File: config.mk
export PLATFORM = ihp-sg13g2
export DESIGN_NAME = vidc_dma_timing_gen_flat
export DESIGN_NICKNAME = d
export VERILOG_FILES = /design/src/rtl/vidc_dma_timing_gen_if.sv /design/src/rtl/vidc_dma_timing_gen.sv /design/src/flat_wrapper.sv
export SDC_FILE = /design/constraint.sdc
export NUM_CORES = 1
export LEC_CHECK = 0
export ABC_CLOCK_PERIOD_IN_PS = 1900
export BUFFER_PORTS_ARGS = -buffer_cell sg13g2_buf_4
export CAP_MARGIN = 10
export CORE_MARGIN = 18
export CORE_UTILIZATION = 24
export DETAILED_ROUTE_END_ITERATION = 16
export PLACE_DENSITY = 0.37
export REMOVE_ABC_BUFFERS = 1
export SLEW_MARGIN = 20
export SYNTH_ARGS = -nofsm -noshare
export SYNTH_HDL_FRONTEND = slang
export SYNTH_SLANG_ARGS = --single-unit
File: constraint.sdc
create_clock -name clk -period 1.9 [get_ports clk]
set_input_delay 0.38 -clock clk [delete_from_list [all_inputs] [get_ports clk]]
set_output_delay 0.38 -clock clk [all_outputs]
set_load 0.05 [all_outputs]
File: src/rtl/vidc_dma_timing_gen_if.sv
// DMA handshake bundle between the VIDC timing generator and the MEMC.
//   master : VIDC side, drives the active-low requests, samples the acks.
//   slave  : MEMC side, samples the requests, drives the active-low acks.
interface vidc_dma_timing_gen_if;
  logic vidc_nvidrq;
  logic vidc_nsndrq;
  logic vidc_nvidak;
  logic vidc_nsndak;

  modport master (output vidc_nvidrq, output vidc_nsndrq,
                  input  vidc_nvidak, input  vidc_nsndak);
  modport slave  (input  vidc_nvidrq, input  vidc_nsndrq,
                  output vidc_nvidak, output vidc_nsndak);
endinterface

File: src/rtl/vidc_dma_timing_gen.sv
// VIDC-side raster timing and DMA request generator.
//   vidc_dma_chan       : one DMA request channel (IDLE/REQ FSM, ack-edge
//                         counter, sticky overrun flag).
//   vidc_dma_timing_gen : x/y raster counters, sync/flyback decode,
//                         frame_start pulse, video and sound channels.
// Top ports:
//   clk, reset_n            pixel clock, async active-low reset
//   run                     1 = raster advances, 0 = stop mode
//   snd_en                  enables the once-per-line sound trigger
//   ovr_clr                 synchronous clear of both overrun flags
//   dma (master)            vidc_nvidrq/nsndrq out, vidc_nvidak/nsndak in
//   vidc_nhs/nvcs/flybk     combinational decodes of x/y
//   frame_start             one-cycle pulse after the x=0,y=0 run cycle
//   vid_overrun/snd_overrun sticky dropped-trigger flags

module vidc_dma_chan #(
  parameter int BURST = 4
) (
  input  logic clk,
  input  logic reset_n,
  input  logic run_i,
  input  logic trig_i,
  input  logic ack_n_i,
  input  logic ovr_clr_i,
  output logic rq_n_o,
  output logic ovr_o
);
  localparam int CW = $clog2(BURST + 1);
  localparam logic [0:0] S_IDLE = 1'b0;
  localparam logic [0:0] S_REQ  = 1'b1;

  logic [0:0]    state_q, state_d;
  logic [CW-1:0] cnt_q, cnt_d;
  logic          last_q, rq_q, rq_d, ovr_q, ovr_d, ovr_set, ack_edge;

  assign ack_edge = last_q & ~ack_n_i;

  always_comb begin
    state_d = state_q;
    cnt_d   = cnt_q;
    rq_d    = rq_q;
    ovr_set = 1'b0;
    if (!run_i) begin
      // stop mode abandons any burst in flight
      state_d = S_IDLE;
      cnt_d   = '0;
      rq_d    = 1'b1;
    end else begin
      // request pin trails the FSM state by one edge
      rq_d = (state_q == S_IDLE);
      if (state_q == S_IDLE) begin
        if (trig_i) begin
          state_d = S_REQ;
          cnt_d   = '0;
        end
      end else begin
        ovr_set = trig_i;
        if (ack_edge) begin
          cnt_d = cnt_q + 1'b1;
          if (cnt_q == CW'(BURST - 1)) state_d = S_IDLE;
        end
      end
    end
    // a set in the same cycle as a clear wins
    ovr_d = ovr_set ? 1'b1 : (ovr_clr_i ? 1'b0 : ovr_q);
  end

  always_ff @(posedge clk or negedge reset_n) begin
    if (!reset_n) begin
      state_q <= S_IDLE;
      cnt_q   <= '0;
      last_q  <= 1'b1;
      rq_q    <= 1'b1;
      ovr_q   <= 1'b0;
    end else begin
      state_q <= state_d;
      cnt_q   <= cnt_d;
      last_q  <= ack_n_i;
      rq_q    <= rq_d;
      ovr_q   <= ovr_d;
    end
  end

  assign rq_n_o = rq_q;
  assign ovr_o  = ovr_q;
endmodule

module vidc_dma_timing_gen #(
  parameter int CTR_W        = 12,
  parameter int HCYC         = 800,
  parameter int HSW          = 95,
  parameter int VCYC         = 525,
  parameter int VSW          = 3,
  parameter int VSTART       = 33,
  parameter int VEND         = 513,
  parameter int VID_PER_LOG2 = 4,
  parameter int VID_BURST    = 4,
  parameter int SND_X        = 2,
  parameter int SND_BURST    = 4
) (
  input  logic                        clk,
  input  logic                        reset_n,
  input  logic                        run,
  input  logic                        snd_en,
  input  logic                        ovr_clr,
  vidc_dma_timing_gen_if.master       dma,
  output logic                        vidc_nhs,
  output logic                        vidc_nvcs,
  output logic                        vidc_flybk,
  output logic                        frame_start,
  output logic                        vid_overrun,
  output logic                        snd_overrun
);
  localparam logic [CTR_W-1:0] X_LAST   = CTR_W'(HCYC - 1);
  localparam logic [CTR_W-1:0] Y_LAST   = CTR_W'(VCYC - 1);
  localparam logic [CTR_W-1:0] HSW_C    = CTR_W'(HSW);
  localparam logic [CTR_W-1:0] VSW_C    = CTR_W'(VSW);
  localparam logic [CTR_W-1:0] VSTART_C = CTR_W'(VSTART);
  localparam logic [CTR_W-1:0] VEND_C   = CTR_W'(VEND);
  localparam logic [CTR_W-1:0] SNDX_C   = CTR_W'(SND_X);

  logic [CTR_W-1:0] x_q, x_d, y_q, y_d;
  logic             fs_q, in_disp, vid_trig, snd_trig;

  always_comb begin
    x_d = x_q;
    y_d = y_q;
    if (run) begin
      if (x_q == X_LAST) begin
        x_d = '0;
        y_d = (y_q == Y_LAST) ? '0 : y_q + 1'b1;
      end else begin
        x_d = x_q + 1'b1;
      end
    end
  end

  always_ff @(posedge clk or negedge reset_n) begin
    if (!reset_n) begin
      x_q  <= '0;
      y_q  <= '0;
      fs_q <= 1'b0;
    end else begin
      x_q  <= x_d;
      y_q  <= y_d;
      fs_q <= run && (x_q == '0) && (y_q == '0);
    end
  end

  assign in_disp    = (y_q >= VSTART_C) && (y_q < VEND_C);
  assign vidc_nhs   = !(x_q < HSW_C);
  assign vidc_nvcs  = !(y_q < VSW_C);
  assign vidc_flybk = !in_disp;
  assign frame_start = fs_q;

  // video fetches every 2^VID_PER_LOG2 clocks across the active part of display lines
  assign vid_trig = run && in_disp && (x_q >= HSW_C) && (&x_q[VID_PER_LOG2-1:0]);
  assign snd_trig = run && snd_en && (x_q == SNDX_C);

  vidc_dma_chan #(.BURST(VID_BURST)) u_vid (
    .clk(clk), .reset_n(reset_n), .run_i(run), .trig_i(vid_trig),
    .ack_n_i(dma.vidc_nvidak), .ovr_clr_i(ovr_clr),
    .rq_n_o(dma.vidc_nvidrq), .ovr_o(vid_overrun)
  );

  vidc_dma_chan #(.BURST(SND_BURST)) u_snd (
    .clk(clk), .reset_n(reset_n), .run_i(run), .trig_i(snd_trig),
    .ack_n_i(dma.vidc_nsndak), .ovr_clr_i(ovr_clr),
    .rq_n_o(dma.vidc_nsndrq), .ovr_o(snd_overrun)
  );
endmodule

File: src/flat_wrapper.sv
// flat-port wrapper written by rule: the top's interface ports become plain ports
module vidc_dma_timing_gen_flat 
#(
  parameter int CTR_W        = 12,
  parameter int HCYC         = 800,
  parameter int HSW          = 95,
  parameter int VCYC         = 525,
  parameter int VSW          = 3,
  parameter int VSTART       = 33,
  parameter int VEND         = 513,
  parameter int VID_PER_LOG2 = 4,
  parameter int VID_BURST    = 4,
  parameter int SND_X        = 2,
  parameter int SND_BURST    = 4
)
  (clk, reset_n, run, snd_en, ovr_clr, vidc_nhs, vidc_nvcs, vidc_flybk, frame_start, vid_overrun, snd_overrun, dma_vidc_nvidrq, dma_vidc_nsndrq, dma_vidc_nvidak, dma_vidc_nsndak);
  vidc_dma_timing_gen_if dma_i ();
  input  logic clk;
  input  logic reset_n;
  input  logic run;
  input  logic snd_en;
  input  logic ovr_clr;
  output logic vidc_nhs;
  output logic vidc_nvcs;
  output logic vidc_flybk;
  output logic frame_start;
  output logic vid_overrun;
  output logic snd_overrun;
  output wire logic [$bits(dma_i.vidc_nvidrq)-1:0] dma_vidc_nvidrq;
  output wire logic [$bits(dma_i.vidc_nsndrq)-1:0] dma_vidc_nsndrq;
  input wire logic [$bits(dma_i.vidc_nvidak)-1:0] dma_vidc_nvidak;
  input wire logic [$bits(dma_i.vidc_nsndak)-1:0] dma_vidc_nsndak;
  assign dma_vidc_nvidrq = dma_i.vidc_nvidrq;
  assign dma_vidc_nsndrq = dma_i.vidc_nsndrq;
  assign dma_i.vidc_nvidak = dma_vidc_nvidak;
  assign dma_i.vidc_nsndak = dma_vidc_nsndak;
  vidc_dma_timing_gen #(.CTR_W(CTR_W), .HCYC(HCYC), .HSW(HSW), .VCYC(VCYC), .VSW(VSW), .VSTART(VSTART), .VEND(VEND), .VID_PER_LOG2(VID_PER_LOG2), .VID_BURST(VID_BURST), .SND_X(SND_X), .SND_BURST(SND_BURST)) u_core (.clk(clk), .reset_n(reset_n), .run(run), .snd_en(snd_en), .ovr_clr(ovr_clr), .dma(dma_i), .vidc_nhs(vidc_nhs), .vidc_nvcs(vidc_nvcs), .vidc_flybk(vidc_flybk), .frame_start(frame_start), .vid_overrun(vid_overrun), .snd_overrun(snd_overrun));
endmodule
==> results of run 1 <==
## state kept, by name, summed over array words and instances, names as in the netlist, 3 cells and up
name,cells
u_core.u_snd.cnt_q,3
u_core.u_vid.cnt_q,3
u_core.x_q,12
u_core.y_q,12
## routing by layer
layer	GRT usage, %	part of all wire [%]	vias up
Metal4	0	0.24	0
Metal3	5.98	46	4
Metal1	-	-	791
Metal2	8.49	54	634
Metal5	0	0	-
## metrics by stage
step	util (%)	power, mW	cell area, um^2	worst slack (ns)	cells
global placement	26.7	1.40	3780	0.411	224
floorplan	-	1.34	3520	0.683	203
finish	27.6	1.75	3910	0.272	234
detailed placement	26.7	1.40	3780	0.432	224
global route	27.6	1.83	3910	0.119	234
CTS	27.6	1.77	3910	0.257	234
## Yosys cell counts
| master | count | area (um^2) |
|---|---|---|
| a21o_1 | 3 | 38.1 |
| a21oi_1 | 3 | 27.2 |
| a221oi_1 | 1 | 14.5 |
| a22oi_1 | 2 | 21.7 |
| and2_1 | 11 | 99.8 |
| and3_1 | 1 | 12.7 |
| and4_1 | 4 | 58.1 |
| buf_4 | 1 | 14.5 |
| dfrbpq_1 | 39 | 1910 |
| inv_1 | 10 | 54.4 |
| mux2_1 | 1 | 18.1 |
| mux2_2 | 1 | 20.0 |
| nand2_1 | 23 | 167 |
| nand2b_1 | 5 | 45.4 |
| nand3_1 | 20 | 181 |
| nand3b_1 | 1 | 12.7 |
| nand4_1 | 2 | 21.8 |
| nor2_1 | 15 | 109 |
| nor2b_1 | 2 | 18.1 |
| nor3_1 | 12 | 109 |
| nor3_2 | 2 | 32.7 |
| nor4_1 | 3 | 32.7 |
| nor4_2 | 1 | 21.8 |
| o21ai_1 | 14 | 127 |
| or2_1 | 3 | 27.2 |
| or2_2 | 1 | 10.9 |
| or3_1 | 1 | 12.7 |
| xnor2_1 | 18 | 261 |
| xor2_1 | 4 | 58.1 |
## layout by cell type (no fill, tap or decap), types with 2 or more instances in the layout
cell      count
inv_1        11
nor2b_1       2
nor4_1        3
dfrbpq_1     39
xnor2_1      18
o21ai_1      14
a22oi_1       2
buf_1         7
buf_4        23
nor3_2        2
and2_1       11
nand3_1      20
xor2_1        4
nand2_1      23
a21o_1        3
nor3_1       12
nand4_1       2
nor2_1       15
a21oi_1       3
and4_1        4
or2_1         3
nand2b_1      5
## where the power goes
part           internal, mW  switching, mW
registers              1.20         0.0606
clock network         0.175          0.194
logic                0.0600         0.0551
total                  1.44          0.310
## critical path: stages (launching register included)
cell and delay (ns):
dfrbpq_1 0.24, nor3_1 0.16, a21oi_1 0.10, nor3_1 0.18
or2_1 0.18, buf_4 0.16
## final cells by class
type,count,area [um^2]
Sequential cell,39,1910
Fill cell,974,10300
Inverter,10,54.4
Clock buffer,9,131
Multi-Input combinational cell,154,1560
Clock inverter,1,5.44
Timing Repair Buffer,21,254
## logic make-up (layout without fill, tap and decap cells)
| logic type | Yosys count | in the layout |
|---|---|---|
| xor gates and xnor gates | 22 | 22 |
| DFF | 39 | 39 |
| buffers and inverters | 11 | 41 |
| AOI/OAI and AO/OA | 23 | 23 |
| and+or+nand+nor | 107 | 107 |
| muxes | 2 | 2 |
## final timing paths
path                            depth (start not counted)                             to  slack, ns
worst min-delay path                                    2  u_core.u_vid.last_q$_DFF_PN1_       0.27
min in group asynchronous                               1  u_core.u_vid.last_q$_DFF_PN1_       0.37
worst max-delay path                                    5                     vidc_flybk       0.27
max in group asynchronous                               3      u_core.x_q[2]$_DFFE_PN0P_       1.07
worst min register to register                          1     u_core.y_q[11]$_DFFE_PN0P_       0.29
worst max register to register                          5      u_core.y_q[6]$_DFFE_PN0P_       0.52
==> results.tsv, run 1 <==
stage	metric	value	unit
worst_setup_path	type of origin of the critical path	flop	
place	HPWL after DPL	4330	um
global_route	antenna violations before repair	0	
synth	largest family of logic cells by synthesized area	simple AND/OR/NAND/NOR gates	
sta	Hold Vio Cnt, Final	0	
power	LEAKAGE	652	nW
sta	RSZ-0062 raised after global routing	false	
synth	#FFs+latches synth	39	
floorplan	n_taps	0	
detailed_routing	Post-Route WL	5760	um
floorplan	Core ar.	0.0142	mm^2
synth	Yosys cell types	29	
floorplan	die height	157	um
worst_setup_path	worst reg2reg path startpoint	u_core.x_q[7]$_DFFE_PN0P_	
global_route	first-pass GRT wire length	9610	um
detailed_routing	1st-iter DRT viols	64	
clocking	CTS max path bufs	2	
final_layout	share of cells above drive strength 1	12.0	%
detailed_routing	DRC	0	
clocking	TritonCTS clock tree	done	
floorplan	die area	0.0248	mm^2
detailed_routing	routed wl Metal4	14	um
detailed_routing	vias per inst	6.11	
detailed_routing	DR pass1 iterations	4	
clocking	CTS resizes	0	
detailed_routing	Metal2 Wirelength	3090	um
global_route	pin count of the biggest net entering global routing	9	
detailed_routing	DR WL Metal3	2650	um
worst_setup_path	Critical Path AT	1.25	ns
sta	Worst Clk Skew	0.00311	ns
clocking	Post-CTS Setup Inserts	0	
sta	total negative slack	0	ns
sta	# setup viols final	0	
sta	Slew Viols, Final	0	
synth	Compound-Gate Fraction of Synth Area	6.46	%
clocking	hold_buf cts	0	
global_route	vias in the first global route	1528	
final_layout	Layout area overhead	10.6	%
clocking	htree depth	3	
detailed_routing	Antenna Nets Post-Route	0	
worst_setup_path	worst-path maximum fanout	8	
sta	Fmax	0.614	GHz
global_route	Tot GR Track Use	3.55	%
worst_setup_path	Req. time, crit path	1.52	ns
min_path	Tightest Hold Check Type	primary input to flop	
synth	xor/xnor share of the synthesized area	9.03	%
detailed_routing	WL/cell	24.6	um
clocking	Root Driver	buf_4	
synth	Synthesis Warnings	1	
floorplan	Top Ports	15	
run	max-cap viol count	0	
synth	simple-gate portion of the synthesized area	27.5	%
clocking	clock latency on the worst-skew pair	0.23	ns
floorplan	Placement Rows	31	
synth	Syn Area/Cell	17.3	um^2
synth	sequential share of the synthesized area	54.0	%
floorplan	Die X	157	um
final_layout	ant diodes	0	
sta	max-fanout violation count	0	
power	cell area power density	447	mW/mm^2
sta	fin crit share	85.7	%
clocking	Clock Sinks	39	
detailed_routing	vias	1429	
sta	Worst slew margin	83.7	%
worst_setup_path	Critical Path End Type	output pin	
global_route	GR Overflow Total	0	
sta	min Tclk post-route	1.63	ns
synth	Mapped Cells	204	
place	GPL Wtd Cong	0.445	
place	PortBufs	14	
sta	worst slew pin tran	0.410	ns
clocking	CTS buffer count	9	
floorplan	Initial Util	25.0	%
final_layout	Final nets	242	
synth	Syn Std Cell Area	0.00354	mm^2
clocking	clk slew on worst S/H paths	0.04	ns
sta	WHS	0.272	ns
power	worst vdd ir	4700	uV
min_path	Hold Startpoint	dma_vidc_nvidak	
outcome	status	finished clean	
synth	mux share of post-synthesis cell area	1.08	%
worst_setup_path	Crit Path Class	flop to output pin	
worst_setup_path	Critical path origin	u_core.y_q[3]$_DFFE_PN0P_	
(Power assumes the default switching activity.)
==> run 2, diff against run 1 <==
Settings changed: ABC_CLOCK_PERIOD_IN_PS 1900 to 1800, PLACE_DENSITY 0.37 to 0.41.
Clock period 1.9 ns to 1.8 ns, I/O delays scaled along.
==> run 2 against run 1 <==
Against the previous run: clock power up 4%; setup slack worse by 0.064 ns; hold slack worse by 0.018 ns; clock skew up 0.0032 ns; cell area unchanged; total power up 5.2%; count of clock-buffer cells in the layout unchanged; non-clock buffer count unchanged; critical path type unchanged; critical endpoint unchanged; largest cell class unchanged; highest routed layer unchanged.
==> results.tsv, run 2 (synthesized netlist as in run 1, its figures left out) <==
stage	metric	value	unit
sta	min Tclk post-route	1.59	ns
min_path	Hold Startpoint	dma_vidc_nsndak	
worst_setup_path	CP most frequent cell	nor3_1	
place	dpl cells	224	
global_route	pin count of the biggest net entering global routing	9	
sta	Final Worst Setup Slack	0.209	ns
clocking	CTS resizes	0	
sta	Slew Viols, Final	0	
worst_setup_path	Critical Path End Type	output pin	
detailed_routing	DRC	0	
sta	Hold Vio Cnt, Final	0	
final_layout	share of cells above drive strength 1	12.0	%
floorplan	Die X	157	um
floorplan	Initial Util	25.0	%
clocking	CTS max path bufs	2	
global_route	vias in the first global route	1542	
min_path	hold worst-path end	u_core.u_snd.last_q$_DFF_PN1_	
power	worst vdd ir	4740	uV
detailed_routing	vias per inst	6.24	
final_layout	ant diodes	0	
worst_setup_path	worst reg2reg setup slack	0.47	ns
final_layout	Cell Count, Final, Fillers Out	234	
detailed_routing	1st-iter DRT viols	77	
outcome	status	finished clean	
worst_setup_path	worst-path maximum fanout	8	
sta	max-fanout violation count	0	
clocking	TritonCTS clock tree	done	
power	LEAKAGE	654	nW
final_layout	commonest cells after routing, fill and taps aside	39 x dfrbpq_1, 23 x nand2_1, 23 x buf_4, 20 x nand3_1, 18 x xnor2_1	
power	Comb pwr share	6.6	%
sta	Fmax	0.628	GHz
worst_setup_path	crit-path max cell delay	0.24	ns
sta	# setup viols final	0	
worst_setup_path	CP max stage cell	dfrbpq_1	
place	DP Area	0.00378	mm^2
global_route	antenna violations before repair	0	
power	part of the power in registers	72.6	%
floorplan	Top Ports	15	
final_layout	post-route cell area	0.00391	mm^2
sta	Worst Clk Skew	0.00628	ns
worst_setup_path	Req. time, crit path	1.44	ns
detailed_routing	Post-Route WL	5570	um
floorplan	die area	0.0248	mm^2
place	HPWL after DPL	4220	um
worst_setup_path	R2R cell count	5	
final_layout	Layout area overhead	10.6	%
worst_setup_path	worst-path cell chain	nor3_1, a21oi_1, nor3_1, or2_1, buf_4	
place	GPL Wtd Cong	0.443	
power	P_sw	322	uW
clocking	Post-CTS Setup Inserts	0	
worst_setup_path	Crit Path Class	flop to output pin	
place	PortBufs	14	
detailed_routing	DR pass1 iterations	4	
floorplan	n_taps	0	
detailed_routing	Antenna Nets Post-Route	0	
power	cell area power density	471	mW/mm^2
worst_setup_path	RR Endpoint	u_core.y_q[6]$_DFFE_PN0P_	
final_layout	Core Util, Final	27.6	%
floorplan	Placement Rows	31	
worst_setup_path	worst reg2reg path startpoint	u_core.x_q[7]$_DFFE_PN0P_	
sta	fin crit share	88.4	%
worst_setup_path	Critical Path AT	1.23	ns
global_route	GR Overflow Total	0	
worst_setup_path	Worst Path Buf+Inv	1	
worst_setup_path	delay-heaviest family, CP	simple AND/OR/NAND/NOR gates	
clocking	Root Driver	buf_4	
sta	worst slew pin tran	0.380	ns
global_route	Tot GR Track Use	3.44	%
power	Clock power frac	20.8	%
final_layout	commonest non-fill, non-tap cell in the layout	dfrbpq_1	
clocking	Clock Sinks	39	
sta	total negative slack	0	ns
min_path	Hold Path Depth	2	
clocking	clock latency on the worst-skew pair	0.23	ns
clocking	htree depth	3	
floorplan	die height	157	um
place	Place WS	0.378	ns
detailed_routing	vias	1460	
final_layout	biggest regs	u_core.x_q (12), u_core.y_q (12)	
detailed_routing	WL/cell	23.8	um
final_layout	# fillers	963	
final_layout	Final nets	242	
global_route	first-pass GRT wire length	9350	um
run	max-cap viol count	0	
clocking	clk slew on worst S/H paths	0.04	ns
clocking	CTS buffer count	9	
sta	WHS	0.254	ns
clocking	hold_buf cts	0	
worst_setup_path	type of origin of the critical path	flop	
power	switching share of total power	17.5	%
floorplan	Core ar.	0.0142	mm^2
sta	RSZ-0062 raised after global routing	false	
power	Pwr Total	1.84	mW
min_path	Tightest Hold Check Type	primary input to flop	
sta	Worst slew margin	84.8	%
power	P_int	1.52	mW
[run 2: worst max path at each step]
stage                              startpoint  cells past startpoint                   endpoint
floorplan           u_core.y_q[3]$_DFFE_PN0P_                      4                 vidc_flybk
global placement                          run                      6  u_core.y_q[6]$_DFFE_PN0P_
detailed placement                        run                      6  u_core.y_q[6]$_DFFE_PN0P_
CTS                 u_core.y_q[3]$_DFFE_PN0P_                      5                 vidc_flybk
global route        u_core.y_q[6]$_DFFE_PN0P_                      5                 vidc_flybk
finish              u_core.y_q[3]$_DFFE_PN0P_                      5                 vidc_flybk
[run 2: cell type report]
type	count	area, um^2	area share (%)
Clock inverter	1	5.44	0.139
Sequential cell	39	1910	48.8
Multi-Input combinational cell	154	1560	39.8
Inverter	10	54.4	1.39
Timing Repair Buffer	21	254	6.49
Clock buffer	9	131	3.34
[run 2: routing by layer]
metal | wire length (um) | track usage, %
Metal3 | 2500 | 5.37
Metal5 | 0 | 0
Metal4 | 77 | 0
Metal2 | 3000 | 8.77
[run 2: worst register-to-register path: cells and delay by family (launching register included)]
| family | cells | stage delay (ns) |
|---|---|---|
| and+or+nand+nor | 4 | 0.90 |
| DFF | 1 | 0.22 |
| xor gates and xnor gates | 1 | 0.09 |
[run 2: power by group through the flow]
stage	Clock (mW)	Sequential, mW	Combinational [mW]
floorplan	0	1.33	0.0862
global placement	0	1.35	0.129
detailed placement	0	1.35	0.126
CTS	0.402	1.34	0.123
global route	0.438	1.34	0.139
finish	0.384	1.34	0.122
